**config.mk**
```make
export PLATFORM = asap7
export DESIGN_NAME = stack_unit_flat
export DESIGN_NICKNAME = d
export VERILOG_FILES = /design/src/rtl/stack_unit_if.sv /design/src/rtl/stack_unit.sv /design/src/flat_wrapper.sv
export SDC_FILE = /design/constraint.sdc
export NUM_CORES = 1
export LEC_CHECK = 0
export BUFFER_PORTS_ARGS = -buffer_cell BUFx2_ASAP7_75t_R
export CELL_PAD_IN_SITES_DETAIL_PLACEMENT = 0
export CELL_PAD_IN_SITES_GLOBAL_PLACEMENT = 1
export CORE_MARGIN = 1.5
export CORE_UTILIZATION = 40
export CORNER = BC
export DETAILED_ROUTE_END_ITERATION = 10
export GPL_ROUTABILITY_DRIVEN = 0
export HOLD_SLACK_MARGIN = 5.0
export PLACE_DENSITY = 0.8
export SLEW_MARGIN = 5
export SYNTH_ARGS = -nofsm -noshare
export SYNTH_HDL_FRONTEND = slang
export SYNTH_SLANG_ARGS = --single-unit
```
**constraint.sdc**
```tcl
# times in ps, capacitances in fF
create_clock -name clk -period 280 [get_ports clk]
set_input_delay 0 -clock clk [delete_from_list [all_inputs] [get_ports clk]]
set_output_delay 0 -clock clk [all_outputs]
set_load 2 [all_outputs]
```
**src/rtl/stack_unit_if.sv**
```systemverilog
// Stack port bundle: control-unit strobes in, top-of-stack / status out.
// Strobes are sampled on every rising edge; there is no back-pressure.
interface stack_unit_if #(
  parameter int DATA_W = 8,
  parameter int ADDR_W = 3
);
  logic              push;
  logic              pop;
  logic [DATA_W-1:0] push_data;
  logic              err_clr;
  logic [DATA_W-1:0] stack_state;
  logic [DATA_W-1:0] pop_data;
  logic              pop_valid;
  logic [ADDR_W:0]   count;
  logic              full;
  logic              empty;
  logic              overflow;
  logic              underflow;

  modport master (
    output push, pop, push_data, err_clr,
    input  stack_state, pop_data, pop_valid, count, full, empty, overflow, underflow
  );

  modport slave (
    input  push, pop, push_data, err_clr,
    output stack_state, pop_data, pop_valid, count, full, empty, overflow, underflow
  );
endinterface

```
**src/rtl/stack_unit.sv**
```systemverilog
// LIFO stack beside the CPU datapath; push+pop together replaces the top entry.
// Define STACK_ERR_STICKY_EN to make overflow/underflow sticky until err_clr.
module stack_unit #(
  parameter int DATA_W = 8,
  parameter int ADDR_W = 3
) (
  input  logic         clk,
  input  logic         rst_n,
  stack_unit_if.slave  bus
);
  localparam int DEPTH = 1 << ADDR_W;
  localparam logic [ADDR_W:0] DEPTH_SP = (ADDR_W+1)'(DEPTH);

  logic [DATA_W-1:0] mem [DEPTH];
  logic [ADDR_W:0]   sp;
  logic [DATA_W-1:0] pop_data_q;
  logic              pop_valid_q;
  logic              overflow_q;
  logic              underflow_q;

  logic              is_empty;
  logic              is_full;
  logic [ADDR_W-1:0] top_idx;
  logic [ADDR_W-1:0] wr_idx;
  logic              do_pop;
  logic              do_push;
  logic              ovf_evt;
  logic              unf_evt;

  assign is_empty = (sp == '0);
  assign is_full  = (sp == DEPTH_SP);
  // At sp == DEPTH the low bits are zero, so the subtraction lands on DEPTH-1.
  assign top_idx  = sp[ADDR_W-1:0] - 1'b1;

  always_comb begin
    do_pop  = 1'b0;
    do_push = 1'b0;
    ovf_evt = 1'b0;
    unf_evt = 1'b0;
    wr_idx  = sp[ADDR_W-1:0];
    do_pop  = bus.pop && !is_empty;
    // A push paired with a successful pop overwrites the top, so fullness is irrelevant.
    do_push = bus.push && (!is_full || do_pop);
    ovf_evt = bus.push && !bus.pop && is_full;
    unf_evt = bus.pop && is_empty;
    if (do_pop) wr_idx = top_idx;
  end

  always_ff @(posedge clk or negedge rst_n) begin
    if (!rst_n) begin
      sp          <= '0;
      pop_data_q  <= '0;
      pop_valid_q <= 1'b0;
      overflow_q  <= 1'b0;
      underflow_q <= 1'b0;
    end else begin
      if (do_push && !do_pop) sp <= sp + 1'b1;
      else if (do_pop && !do_push) sp <= sp - 1'b1;
      pop_valid_q <= do_pop;
      if (do_pop) pop_data_q <= mem[top_idx];
`ifdef STACK_ERR_STICKY_EN
      // A new error outranks a coincident clear.
      overflow_q  <= ovf_evt || (overflow_q && !bus.err_clr);
      underflow_q <= unf_evt || (underflow_q && !bus.err_clr);
`else
      overflow_q  <= ovf_evt;
      underflow_q <= unf_evt;
`endif
    end
  end

`ifndef STACK_ERR_STICKY_EN
  logic unused_err_clr;
  assign unused_err_clr = bus.err_clr;
`endif

  // Entry storage is deliberately left unreset.
  always_ff @(posedge clk) begin
    if (do_push) mem[wr_idx] <= bus.push_data;
  end

  assign bus.stack_state = is_empty ? '0 : mem[top_idx];
  assign bus.pop_data    = pop_data_q;
  assign bus.pop_valid   = pop_valid_q;
  assign bus.count       = sp;
  assign bus.full        = is_full;
  assign bus.empty       = is_empty;
  assign bus.overflow    = overflow_q;
  assign bus.underflow   = underflow_q;
endmodule

```
**src/flat_wrapper.sv**
```systemverilog
// flat-port wrapper written by rule: the top's interface ports become plain ports
module stack_unit_flat 
#(
  parameter int DATA_W = 8,
  parameter int ADDR_W = 3
)
  (clk, rst_n, bus_push, bus_pop, bus_push_data, bus_err_clr, bus_stack_state, bus_pop_data, bus_pop_valid, bus_count, bus_full, bus_empty, bus_overflow, bus_underflow);
  stack_unit_if #(.DATA_W(DATA_W), .ADDR_W(ADDR_W)) bus_i ();
  input  logic clk;
  input  logic rst_n;
  input wire logic [$bits(bus_i.push)-1:0] bus_push;
  input wire logic [$bits(bus_i.pop)-1:0] bus_pop;
  input wire logic [$bits(bus_i.push_data)-1:0] bus_push_data;
  input wire logic [$bits(bus_i.err_clr)-1:0] bus_err_clr;
  output wire logic [$bits(bus_i.stack_state)-1:0] bus_stack_state;
  output wire logic [$bits(bus_i.pop_data)-1:0] bus_pop_data;
  output wire logic [$bits(bus_i.pop_valid)-1:0] bus_pop_valid;
  output wire logic [$bits(bus_i.count)-1:0] bus_count;
  output wire logic [$bits(bus_i.full)-1:0] bus_full;
  output wire logic [$bits(bus_i.empty)-1:0] bus_empty;
  output wire logic [$bits(bus_i.overflow)-1:0] bus_overflow;
  output wire logic [$bits(bus_i.underflow)-1:0] bus_underflow;
  assign bus_i.push = bus_push;
  assign bus_i.pop = bus_pop;
  assign bus_i.push_data = bus_push_data;
  assign bus_i.err_clr = bus_err_clr;
  assign bus_stack_state = bus_i.stack_state;
  assign bus_pop_data = bus_i.pop_data;
  assign bus_pop_valid = bus_i.pop_valid;
  assign bus_count = bus_i.count;
  assign bus_full = bus_i.full;
  assign bus_empty = bus_i.empty;
  assign bus_overflow = bus_i.overflow;
  assign bus_underflow = bus_i.underflow;
  stack_unit #(.DATA_W(DATA_W), .ADDR_W(ADDR_W)) u_core (.clk(clk), .rst_n(rst_n), .bus(bus_i));
endmodule
```
Word-level counts from Yosys, hierarchy flattened
Memories as Yosys holds them, arrays and structs flattened. Index checks and enable logic that the tools add are counted.

Register bits: 15. Latch bits: 0. RAM bits: 64. ROM bits: 0. Input bits: 13. Output and inout port bits: 25. Word-level logic and storage cells: 31. Memories: 1.

Add/sub/neg operators: 3. Multipliers: 0. Divide/modulo/power cells: 0. Order comparisons: 0. Eq/ne operators: 1. Shift operators: 0. Multiplexer cells: 6. Bitwise gates (word level): 0. Reductions and logical operators: 15.

Memories: u_core.mem (words 8, bits a word 8, read ports 1, clocked after Yosys merged registers in 0, write ports 1, line stack_unit.sv:14) `logic [DATA_W-1:0] mem [DEPTH];`.

Operators by type and width (count): 4-bit two-way mux (2); 8-bit two-way mux (1); 1-bit logical AND (7); 1-bit zero test (5); 4-bit by 1-bit adder with 4-bit output (second input constant) (1); 4-bit == test (second input constant) (1); 4-bit zero test (1); 4-bit by 1-bit subtractor with 4-bit output (second input constant) (1); 3-bit two-way mux (1); 3-bit by 1-bit subtractor with 3-bit output (second input constant) (1); 1-bit two-way mux (2); 2-bit nonzero test (1); 1-bit logical OR (1).

Longest topological paths before layout
Gate-level depths: netlist (run 1).

Depth after elaboration: 9. Depth in mapped cells: 14. Gate-level depth less buffers: 11.

Worst setup path before layout (run 1)
OpenSTA, ideal clock, no wires.

Kind: register -> register. Start: register u_core.sp[2] (netlist: u_core.bus.count[2]). End: register u_core.sp[2] (netlist: u_core.bus.count[2]). Setup time: 14.7 ps. Arrival: 250.3 ps. Required time: 265.3 ps. Slack: 15.0 ps. Stages on the path, launching flop included: 15. Path buffers: 3. Period minus slack after synthesis: 265.0 ps. Cell sequence: DFFASRHQNx1 -> BUFx6f -> AND3x4 -> NAND2x2 -> INVx4 -> OR2x2 -> BUFx6f -> INVx3 -> BUFx12f -> OR2x2 -> FAx1 -> INVx1 -> AND4x1 -> OA21x2 -> OR3x1.

Cells in the longest elaborated chain, start to end: 8. Elaborated cells on any way between the ends: 16. Classes of those cells: add/sub (2); eq/ne (1); mux (2); reduce/logical (11).

RTL lines: start: declaration (line stack_unit.sv:15) `logic [ADDR_W:0] sp;`; start signal: assignment (line stack_unit.sv:57) `if (do_push && !do_pop) sp <= sp + 1'b1;`; start signal: assignment (line stack_unit.sv:58) `else if (do_pop && !do_push) sp <= sp - 1'b1;`; 4-bit zero test * (line stack_unit.sv:30) `assign is_empty = (sp == '0);`; named net bus_empty (line flat_wrapper.sv:20) `output wire logic [$bits(bus_i.empty)-1:0] bus_empty;`; 1-bit zero test * (line stack_unit.sv:41) `do_pop = bus.pop && !is_empty;`; 1-bit logical AND * (line stack_unit.sv:41); named net u_core.do_pop (line stack_unit.sv:25) `logic do_pop;`; 1-bit logical OR (line stack_unit.sv:43) `do_push = bus.push && (!is_full || do_pop);`; 1-bit logical AND (line stack_unit.sv:43); 1-bit zero test (line stack_unit.sv:58); 1-bit logical AND (line stack_unit.sv:58); 2-bit nonzero test (no line).

The timed path passes the listed nets; every way through them passes the cells marked *. The select of a mux whose other input is x is not followed. A chain may end at the register's enable or synchronous reset.

Worst setup path in the final report (run 1)
Start: register u_core.sp[1] (netlist: u_core.bus.count[1]). End: output bus_stack_state[6].

Cells in the longest elaborated chain, start to end: 3. Elaborated cells on any way between the ends: 4. Classes of those cells: add/sub (1); mux (1); reduce/logical (1); memory (1).

RTL lines: 3-bit by 1-bit subtractor with 3-bit output (line stack_unit.sv:33) `assign top_idx = sp[ADDR_W-1:0] - 1'b1;`; memory 8 x 8 bit; 8-bit two-way mux * (line stack_unit.sv:82) `assign bus.stack_state = is_empty ? '0 : mem[top_idx];`; end: declaration (line flat_wrapper.sv:15) `output wire logic [$bits(bus_i.stack_state)-1:0] bus_stack_state;`.

Every way passes the cells marked *; elsewhere a longest branch is shown, timed or not.

==> run metrics, run 1 <==
Worst Skew between 2 and 2.5 ps; top-area cell type share of the netlist area between 20% and 30%; maximum vdd drop 0.00763 V; area leader, netlist DFFHQNx1; Initial Utilization between 40% and 50%; CTS tree built; Worst Setup Path Type register to primary output; worst hold-check path type input pin to register; Final Hold Viols 0; CP Buf/Inv Count 5; largest family of logic cells by synthesized area compound AO/OA/AOI/OAI gates; Int Power 1.64 mW; Crit path required time around 280 ps; startpoint types register; die height 15.6 microns; CP Cell Sequence BUFx10 -> INVx2 -> BUFx4f -> BUFx12f -> OR4x1 -> OA211x2 -> AND3x1 -> BUFx2; WL M3 a little under 700 microns; power per cell area 36300 nW/um^2; CTS clk-pin slew, worst paths 17 ps; Finished Layout Cells about 640; I/O Buffers 36; worst skew pair latency roughly 47 ps; pre-CTS WS ~15 ps; crit share post-route 96.3%; antenna cell count 0; wire length on M4 around 120 microns; Clk pwr share about a tenth; FF-to-FF Start u_core.bus.count[1]; Max Used Layer M5; share of cells above drive strength 1 43.8%; H-tree depth 3; combinational share of power 54.9%; sw power 997 uW; via/cell ratio 6.99; total CTS buffers 9; status finished, final reports clean; Flop pwr share around a third; synthesized-area fraction occupied by adder cells less than 1%; Reg-to-Reg End u_core.bus.count[2]; Die X 15.6 microns; dpl hpwl ~1000 microns; # fillers roughly 800; Setup TNS 0 ps; Die Area approximately 240 sq um; Top Family by Delay on Critical Path buffers and inverters; final core utilization between 40% and 50%; DRC 0; Max Cap Viol 0; GRT Residual Overflow 0; global-route wire length before repair roughly 2.2 mm; clk buf depth 2; row cnt 46; Global Route Usage Sum under 10%; Synth cell types 37; max-slew violation count 0; Area Overhead vs Synth 14.2%; total wire length about 1.4 mm; Seq/Total Area, Yosys 38.3%; Rel. slew slack around two thirds; Ys Warns 1; register bit total from synthesis around 80; Max Fclk 3710 MHz; Setup WS post-layout about 10 ps; pin count of the biggest net entering global routing 28; drt first pass iters 3; final setup violation count 0; routed length on M2 slightly below 600 microns; Clock Sink Count 79; synth top area cells DFFHQNx1 29%, OA21x2 9.0%, DFFASRHQNx1 9.0%, AO211x2 8.8%, NAND2x1 5.0%; hold path startpoint bus_pop; Min-Delay Endpoint u_core.bus.overflow; sw frac a little under two fifths; Power Total around 2.6 mW; Simple-Gate Fraction of Synth Area 18.4%; Post-Syn Instances 471; Crit path largest cell delay slightly above 50 ps; Final min period 270 ps; unrepaired setup endpoints after global routing false; I/O pin count 38; final net count about 560; crit path max-delay cell type DFFASRHQNx1; R2R depth 11; Arrival @ worst endpoint between 200 and 300 ps; Hold Path Depth 5; Compound-Gate Fraction of Synth Area 32.8%; sequential cell area 24.3 sq um; Post-DRT Antenna Nets 0; LEAKAGE about 40 nW; total number of vias approximately 4500; Std-Cell Core Area between 150 and 200 sq um; XOR/XNOR Fraction of Synth Area 0.505%; Mapped Area 63.5 sq um; syn avg cell area 0.135 sq um; Multi-input gate area 33.0 sq um; vias in the first global route 4109; placed instance count ~580; initial DRC count 78; R2R Setup Slk between 10 and 15 ps; Worst-Margin Slew 109 ps; wire per inst between 2 and 2.5 microns; worst-path maximum fanout 19; clk root buf BUFx4; CP Capture Type primary output
-- cells in the mapped netlist (all sizes together) --
| master | n |
|---|---|
| DFFHQN | 64 |
| AO211 | 24 |
| AND4 | 10 |
| OR2 | 3 |
| AOI22 | 1 |
| AO22 | 3 |
| AOI211 | 2 |
| OR4 | 9 |
| OAI21 | 3 |
| NOR3 | 2 |
| AND2 | 27 |
| NAND2 | 37 |
| FA | 1 |
| AO32 | 5 |
| DFFASRHQN | 15 |
| AO21 | 32 |
| OA21 | 56 |
| AND3 | 22 |
| OA211 | 9 |
| NAND3 | 1 |
| AOI21 | 21 |
| OR3 | 12 |
| INV | 53 |
| BUF | 46 |
| AOI221 | 3 |
| AO33 | 2 |
| AO31 | 2 |
| XNOR2 | 2 |
| NOR2 | 3 |
| TIEHI | 1 |
-- cells by family after synthesis --
| logic type | after synthesis |
|---|---|
| compound gates | 163 |
| simple gates | 126 |
| buf+inv | 99 |
| flops | 79 |
| xor+xnor | 2 |
| fa+ha+maj | 1 |
| other cells | 1 |
-- cells in the final DEF (no fill, tap or decap), drive strengths merged, types with 21 or more instances in the layout --
cell type  netlist  routed
AND2            27      27
AND3            22      22
AO21            32      32
AO211           24      24
AOI21           21      21
BUF             46     112
DFFHQN          64      64
INV             53      54
NAND2           37      37
OA21            56      56
-- tightest hold or removal path, cell delays in order --
cell	delay (ps)
BUFx2	10
BUFx2	20
BUFx2	19
OR3x1	13
NOR2x1	7
-- worst max path at each step --
stage	cells after the start	slack [ps]	start	to
2_1_floorplan	14	15	u_core.bus.count[2]	u_core.bus.count[2]
3_3_place_gp	11	17	u_core.bus.count[2]	u_core.bus.count[2]
3_5_place_dp	11	15	u_core.bus.count[2]	u_core.bus.count[2]
4_1_cts	8	3	u_core.bus.count[1]	bus_stack_state[6]
5_1_grt	7	2	u_core.bus.count[0]	bus_stack_state[0]
6_report	8	10	u_core.bus.count[1]	bus_stack_state[6]
-- metal layers --
layer  track usage (%)  vias up
M1                   -     1753
M2                17.5     2492
M3                13.9      232
M4                1.65       22
M5                2.13        0
M6                   0        0
M7                   0        -
-- flip-flops by register name, summed over array words and instances, names as in the netlist --
register	flops
u_core.bus.count	4
u_core.bus.pop_valid	1
u_core.bus.pop_data	8
u_core.bus.underflow	1
u_core.mem	64
u_core.bus.overflow	1
-- area by class of cell --
cell class / instances / area share (%)
clock buffer: 15 / 2.19
tie: 15 / 0.905
tap: 92 / 3.70
sequential: 79 / 33.6
timing repair buffer: 97 / 10.7
inverter: 53 / 3.32
multi-input combinational: 292 / 45.5
clock inverter: 1 / 0.0603
-- metrics by stage --
step / instance area (sq um) / hold WS [ps]
after global routing: 72.5 / 10.1
after detailed placement: 67.3 / 4.74
final: 72.5 / 9.97
after CTS: 72.3 / 8.95
after global placement: 67.3 / 4.70
after floorplan: 64.1 / -16.9
-- power groups by stage --
stage	sequential, mW	clock [mW]	combinational [mW]
after floorplan	0.913	0	1.17
after global placement	0.928	0	1.37
after detailed placement	0.931	0	1.38
after CTS	0.916	0.276	1.43
after global routing	0.927	0.287	1.51
final	0.916	0.273	1.45
-- timing repair --
action                     4_1_cts  5_1_grt
setup endpoints to repair        8        3
hold endpoints to repair        82        0
resized for setup                5        4
setup buffers                    1        1
hold buffers                    41        0
gates cloned                     1        0
pin swaps                        0        2
Power figures use the tool's default switching activity.
==> run 2, diff against run 1 <==
==> constraint.sdc (replaced) <==
# times in ps, capacitances in fF
create_clock -name clk -period 280 [get_ports clk]
set_input_delay 28 -clock clk [delete_from_list [all_inputs] [get_ports clk]]
set_output_delay 28 -clock clk [all_outputs]
set_load 2 [all_outputs]
==> run 2 against run 1 <==
Non-clock buffer count down 13. Register-to-register slack worse by 3 ps. Global-route usage down 0.071 points. Highest routed layer unchanged.
==> run metrics, run 2 (synthesis gave the netlist of run 1 again) <==
commonest non-fill, non-tap cell in the layout DFFHQNx1; maximum vdd drop between 0.006 and 0.007 V; share of cells above drive strength 1 a little over two fifths; Hold Path Depth 2; I/O Buffers 36; power per cell area 37500 nW/um^2; CP Cell Sequence BUFx10 -> INVx3 -> BUFx12f -> OR4x1 -> OA211x2 -> AND3x1 -> BUFx2; via/cell ratio 7.27; dpl hpwl ~1000 microns; LEAKAGE ~41 nW; commonest non-fill, non-tap cells in the layout 64 x DFFHQNx1, 56 x OA21x2, 49 x INVx1, 49 x BUFx2, 36 x NAND2x1; H-tree depth 3; GRT Residual Overflow 0; # fillers 767; CTS tree built; Global Route Usage Sum a little over 7%; global-route wire length before repair between 2 and 2.5 mm; Multi-input gate area around 33 sq um; Std-Cell Core Area about 160 sq um; Worst-Margin Slew roughly 110 ps; Initial Utilization 40.7%; status finished, final reports clean; row cnt 46; crit share post-route slightly below 100%; CP Capture Type primary output; Post-DRT Antenna Nets 0; Worst Setup Path Type register to primary output; worst skew pair latency 48 ps; final net count 548; Area Overhead vs Synth 13.9%; R2R depth 12; worst hold margin 6.60 ps; Final min period roughly 270 ps; wire per inst about 2.3 microns; most flop-heavy register u_core.mem; total number of vias ~4600; Max Fclk about 3700 MHz; Worst Skew approximately 3.3 ps; Crit path required time about 250 ps; initial DRC count 88; total CTS buffers 9; final setup violation count 0; antenna cell count 0; Clock Sink Count 79; pin count of the biggest net entering global routing 28; clk buf depth 2; Die Area 243 sq um; Final Hold Viols 0; max-slew violation count 0; Crit path largest cell delay 54 ps; drt first pass iters 2; crit path max-delay cell type DFFASRHQNx1; die height 15.6 microns; clk root buf BUFx4; DRC 0; Rel. slew slack between 60% and 70%; CTS clk-pin slew, worst paths ~19 ps; Die X about 16 microns; sequential cell area ~24 sq um; max FFs per register between 60 and 70; vias in the first global route around 4000; final core utilization between 40 and 50%; Max Cap Viol 0; worst-path maximum fanout 14; total wire length around 1.5 mm; worst hold-check path type input pin to register; startpoint types register; Arrival @ worst endpoint 245 ps; I/O pin count 38
==> run 2: changes by cell type in the layout (fill, tap and decap cells not counted), moves of 2 or more <==
cell    delta
BUFx6f     +2
INVx1      -2
BUFx3     +16
BUFx2     -31
==> run 2: power breakdown <==
group | internal (mW) | switching [mW]
clock | 0.136 | 0.144
sequential | 0.791 | 0.124
combinational | 0.762 | 0.757
==> run 2: critical path: cells and delay by family (launching register included) <==
| kind | cells | cell delay [ps] |
|---|---|---|
| buffers and inverters | 4 | 64 |
| DFF | 1 | 54 |
| and+or+nand+nor | 2 | 41 |
| AOI/OAI and AO/OA | 1 | 30 |
==> run 2: path summary, 6_finish.rpt <==
path / slack, ps / to / start
max: 7 / bus_stack_state[6] / u_core.bus.count[1]
min: 7 / u_core.mem[2][0] / bus_push_data[0]
max reg2reg: 11 / u_core.bus.count[2] / u_core.bus.count[1]
min reg2reg: 45 / u_core.mem[4][2] / u_core.mem[4][2]
max in group asynchronous: 250 / u_core.bus.count[3] / rst_n
min in group asynchronous: 17 / u_core.bus.pop_data[1] / rst_n
==> run 2: layer usage <==
metal  part of all wire (%)  wire, microns  vias to the layer above  global-route usage (%)
M7                        0              0                        -                       0
M6                        0              0                        0                       0
M5                      1.9             28                        0                    2.04
M4                      9.0            133                       20                    1.73
M3                       47            689                      258                    13.7
M2                       42            619                     2583                    17.4
M1                        -              -                     1726                       -
==> run 2: area by class of cell <==
| cell class | instances | area share, % |
|---|---|---|
| Multi-Input combinational cell | 292 | 45.9 |
| Sequential cell | 79 | 33.7 |
| Timing Repair Buffer | 84 | 10.0 |
| Tap cell | 92 | 3.71 |
| Inverter | 53 | 3.47 |
| Clock buffer | 16 | 2.32 |
| Tie cell | 15 | 0.907 |
==> run 2: timing repair <==
action,4_1_cts,5_1_grt
cloned,2,2
endpoints found under the setup margin,8,9
gates resized for setup,14,8
endpoints found under the hold margin,23,1
pin swaps,1,6
setup buffers,2,15
hold buffers,7,1
==> run 2: per-stage QoR <==
stage                     power [mW]  setup TNS (ps)  std cells  instance area (sq um)  setup slack [ps]
after floorplan                 2.08               0        485                   64.1              15.0
after global placement          2.30               0        586                   67.5              14.7
after detailed placement        2.31               0        586                   67.5              10.2
after CTS                       2.63               0        613                   70.5             0.977
after global routing            2.80         -0.0108        631                   72.3           -0.0108
final                           2.71               0        631                   72.3              6.80
==> run 3, diff against run 2 <==
--- a/config.mk
+++ b/config.mk
@@ -13,6 +13,7 @@
 export CORNER = BC
 export DETAILED_ROUTE_END_ITERATION = 10
 export GPL_ROUTABILITY_DRIVEN = 0
+export GPL_TIMING_DRIVEN = 0
 export HOLD_SLACK_MARGIN = 5.0
 export PLACE_DENSITY = 0.8
 export SLEW_MARGIN = 5
==> run 3 against run 2 <==
Cell area shrank 0.46%. Maximum frequency grew 0.16%. Critical path depth grew 6. First-iteration DRC count grew 15%. Sequential power shrank 0.5%.
==> run metrics, run 3 (synthesis gave the netlist of run 1 again) <==
startpoint types register; maximum vdd drop just over 0.006 V; Crit path required time between 300 and 400 ps; initial DRC count just over 100; Worst Setup Path Type register to register; wire per inst 2.30 microns; most used cell, CP INVx4; clk buf depth 2; CTS clk-pin slew, worst paths about 19 ps; share of cells above drive strength 1 between 40% and 50%; Hold Path Depth 2; total wire length about 1.5 mm; CTS tree built; R2R Setup Slk roughly 7.2 ps; status finished, final reports clean; power per cell area roughly 37000 nW/um^2; CP Cell Sequence BUFx3 -> AND3x4 -> NAND2x2 -> INVx4 -> OR2x6 -> INVx4 -> BUFx12f -> OR2x2 -> FAx1 -> INVx1 -> AND4x1 -> OA21x2 -> OR3x1; Clk pwr share 11.0%; Int Power between 1.5 and 2 mW; GRT Residual Overflow 0; antenna cell count 0; clk root buf BUFx4; Reg-to-Reg End u_core.bus.count[2]; Std-Cell Core Area around 160 sq um; global-route wire length before repair around 2.2 mm; Flop pwr share roughly a third; Top Family by Delay on Critical Path simple AND/OR/NAND/NOR gates; LEAKAGE between 40 and 50 nW; Finished Layout Cells ~640; max FFs per register between 60 and 70; most flop-heavy register u_core.mem; crit path max-delay cell type DFFASRHQNx1; FF-to-FF Start u_core.bus.count[0]; commonest non-fill, non-tap cells in the layout 72 x BUFx2, 64 x DFFHQNx1, 56 x OA21x2; crit share post-route between 90% and 100%; total CTS buffers 9; Post-DRT Antenna Nets 0; vias in the first global route 4098; via/cell ratio between 7 and 8; drt first pass iters 4; combinational share of power 55.0%; worst hold-check path type input pin to register; H-tree depth 3; row cnt 46; max-slew violation count 0; Crit path largest cell delay around 40 ps; DRC 0; dpl hpwl approximately 1.1 mm; sw frac 37.9%; unrepaired setup endpoints after global routing true; R2R depth 13; commonest non-fill, non-tap cell in the layout BUFx2; Worst Skew roughly 3 ps; CP Capture Type register; worst-path maximum fanout 10; Max Cap Viol 0; Initial Utilization 40.7%; I/O pin count 38; Worst-Margin Slew 74.5 ps; I/O Buffers 28; Final min period around 270 ps; pin count of the biggest net entering global routing 16; Area Overhead vs Synth 13.4%; Min-Delay Endpoint u_core.mem[2][4]; Arrival @ worst endpoint between 300 and 400 ps; Max Fclk roughly 3700 MHz; hold path startpoint bus_push_data[4]; die height 15.6 microns; sw power around 1 mW; Global Route Usage Sum 7.31%; total number of vias approximately 4500; final net count between 500 and 600; Die Area between 200 and 250 sq um; Power Total around 2.7 mW; Final Hold Viols 0; final setup violation count 0; CP Buf/Inv Count 5; Die X 15.6 microns; worst skew pair latency ~48 ps; Rel. slew slack about 77%; placed instance count between 600 and 700; Clock Sink Count slightly below 80
==> run 3: cell type report <==
class	instances	area (sq um)
sequential	79	24.3
fill	819	84.3
multi-input combinational	292	33.1
buffer	44	3.66
timing repair buffer	44	3.31
tap	92	2.68
clock inverter	2	0.146
clock buffer	14	1.65
inverter	53	2.45
tie	15	0.656
==> run 3: worst max-delay path by stage <==
stage,slack [ps],cells past startpoint,start,end
final,7,13,u_core.bus.count[0],u_core.bus.count[2]
after global routing,-0.5,13,u_core.bus.count[0],u_core.bus.count[2]
after CTS,0.7,14,u_core.bus.count[2],u_core.bus.count[2]
after detailed placement,1,14,u_core.bus.count[2],u_core.bus.count[2]
after global placement,5,14,u_core.bus.count[2],u_core.bus.count[2]
after floorplan,15,14,u_core.bus.count[2],u_core.bus.count[2]
==> run 3: per-layer routing <==
layer  global-route usage (%)  wire (microns)  vias to the layer above
M7                          0               0                        -
M2                       17.0             598                     2512
M4                       1.96             128                       23
M1                          -               -                     1734
M3                       14.6             701                      251
M5                       1.94              30                        0
M6                          0               0                        0
==> run 3: power groups by stage <==
stage | Sequential [mW] | Clock, mW | Combinational, mW
final | 0.910 | 0.294 | 1.47
after global routing | 0.921 | 0.308 | 1.53
after CTS | 0.911 | 0.296 | 1.44
after detailed placement | 0.928 | 0 | 1.42
after global placement | 0.927 | 0 | 1.41
after floorplan | 0.913 | 0 | 1.17
==> run 3: stage by stage <==
step / area [sq um] / setup slack [ps] / utilization (%) / setup TNS, ps / hold WS, ps
final: 72.0 / 7.24 / 46.1 / 0 / 5.87
after global routing: 72.0 / -0.515 / 46.1 / -0.515 / 5.22
after CTS: 71.3 / 0.681 / 45.6 / 0 / 5.33
after detailed placement: 68.9 / 1.47 / 44.1 / 0 / 33.1
after global placement: 68.9 / 5.19 / 44.1 / 0 / 32.8
after floorplan: 64.1 / 15.0 / - / 0 / 11.1
==> run 3: timing repair <==
item	4_1_cts	5_1_grt
setup buffers	0	7
hold buffers	7	2
resized for setup	7	7
setup endpoints to repair	8	8
endpoints found under the hold margin	28	2
pin swaps	1	3
==> run 3: worst reg2reg max path, delay by kind of cell (launching register included) <==
family	cells	stage delay [ps]
flops	1	40
fa+ha+maj	1	19
buf+inv	5	67
simple gates	6	116
compound gates	1	18
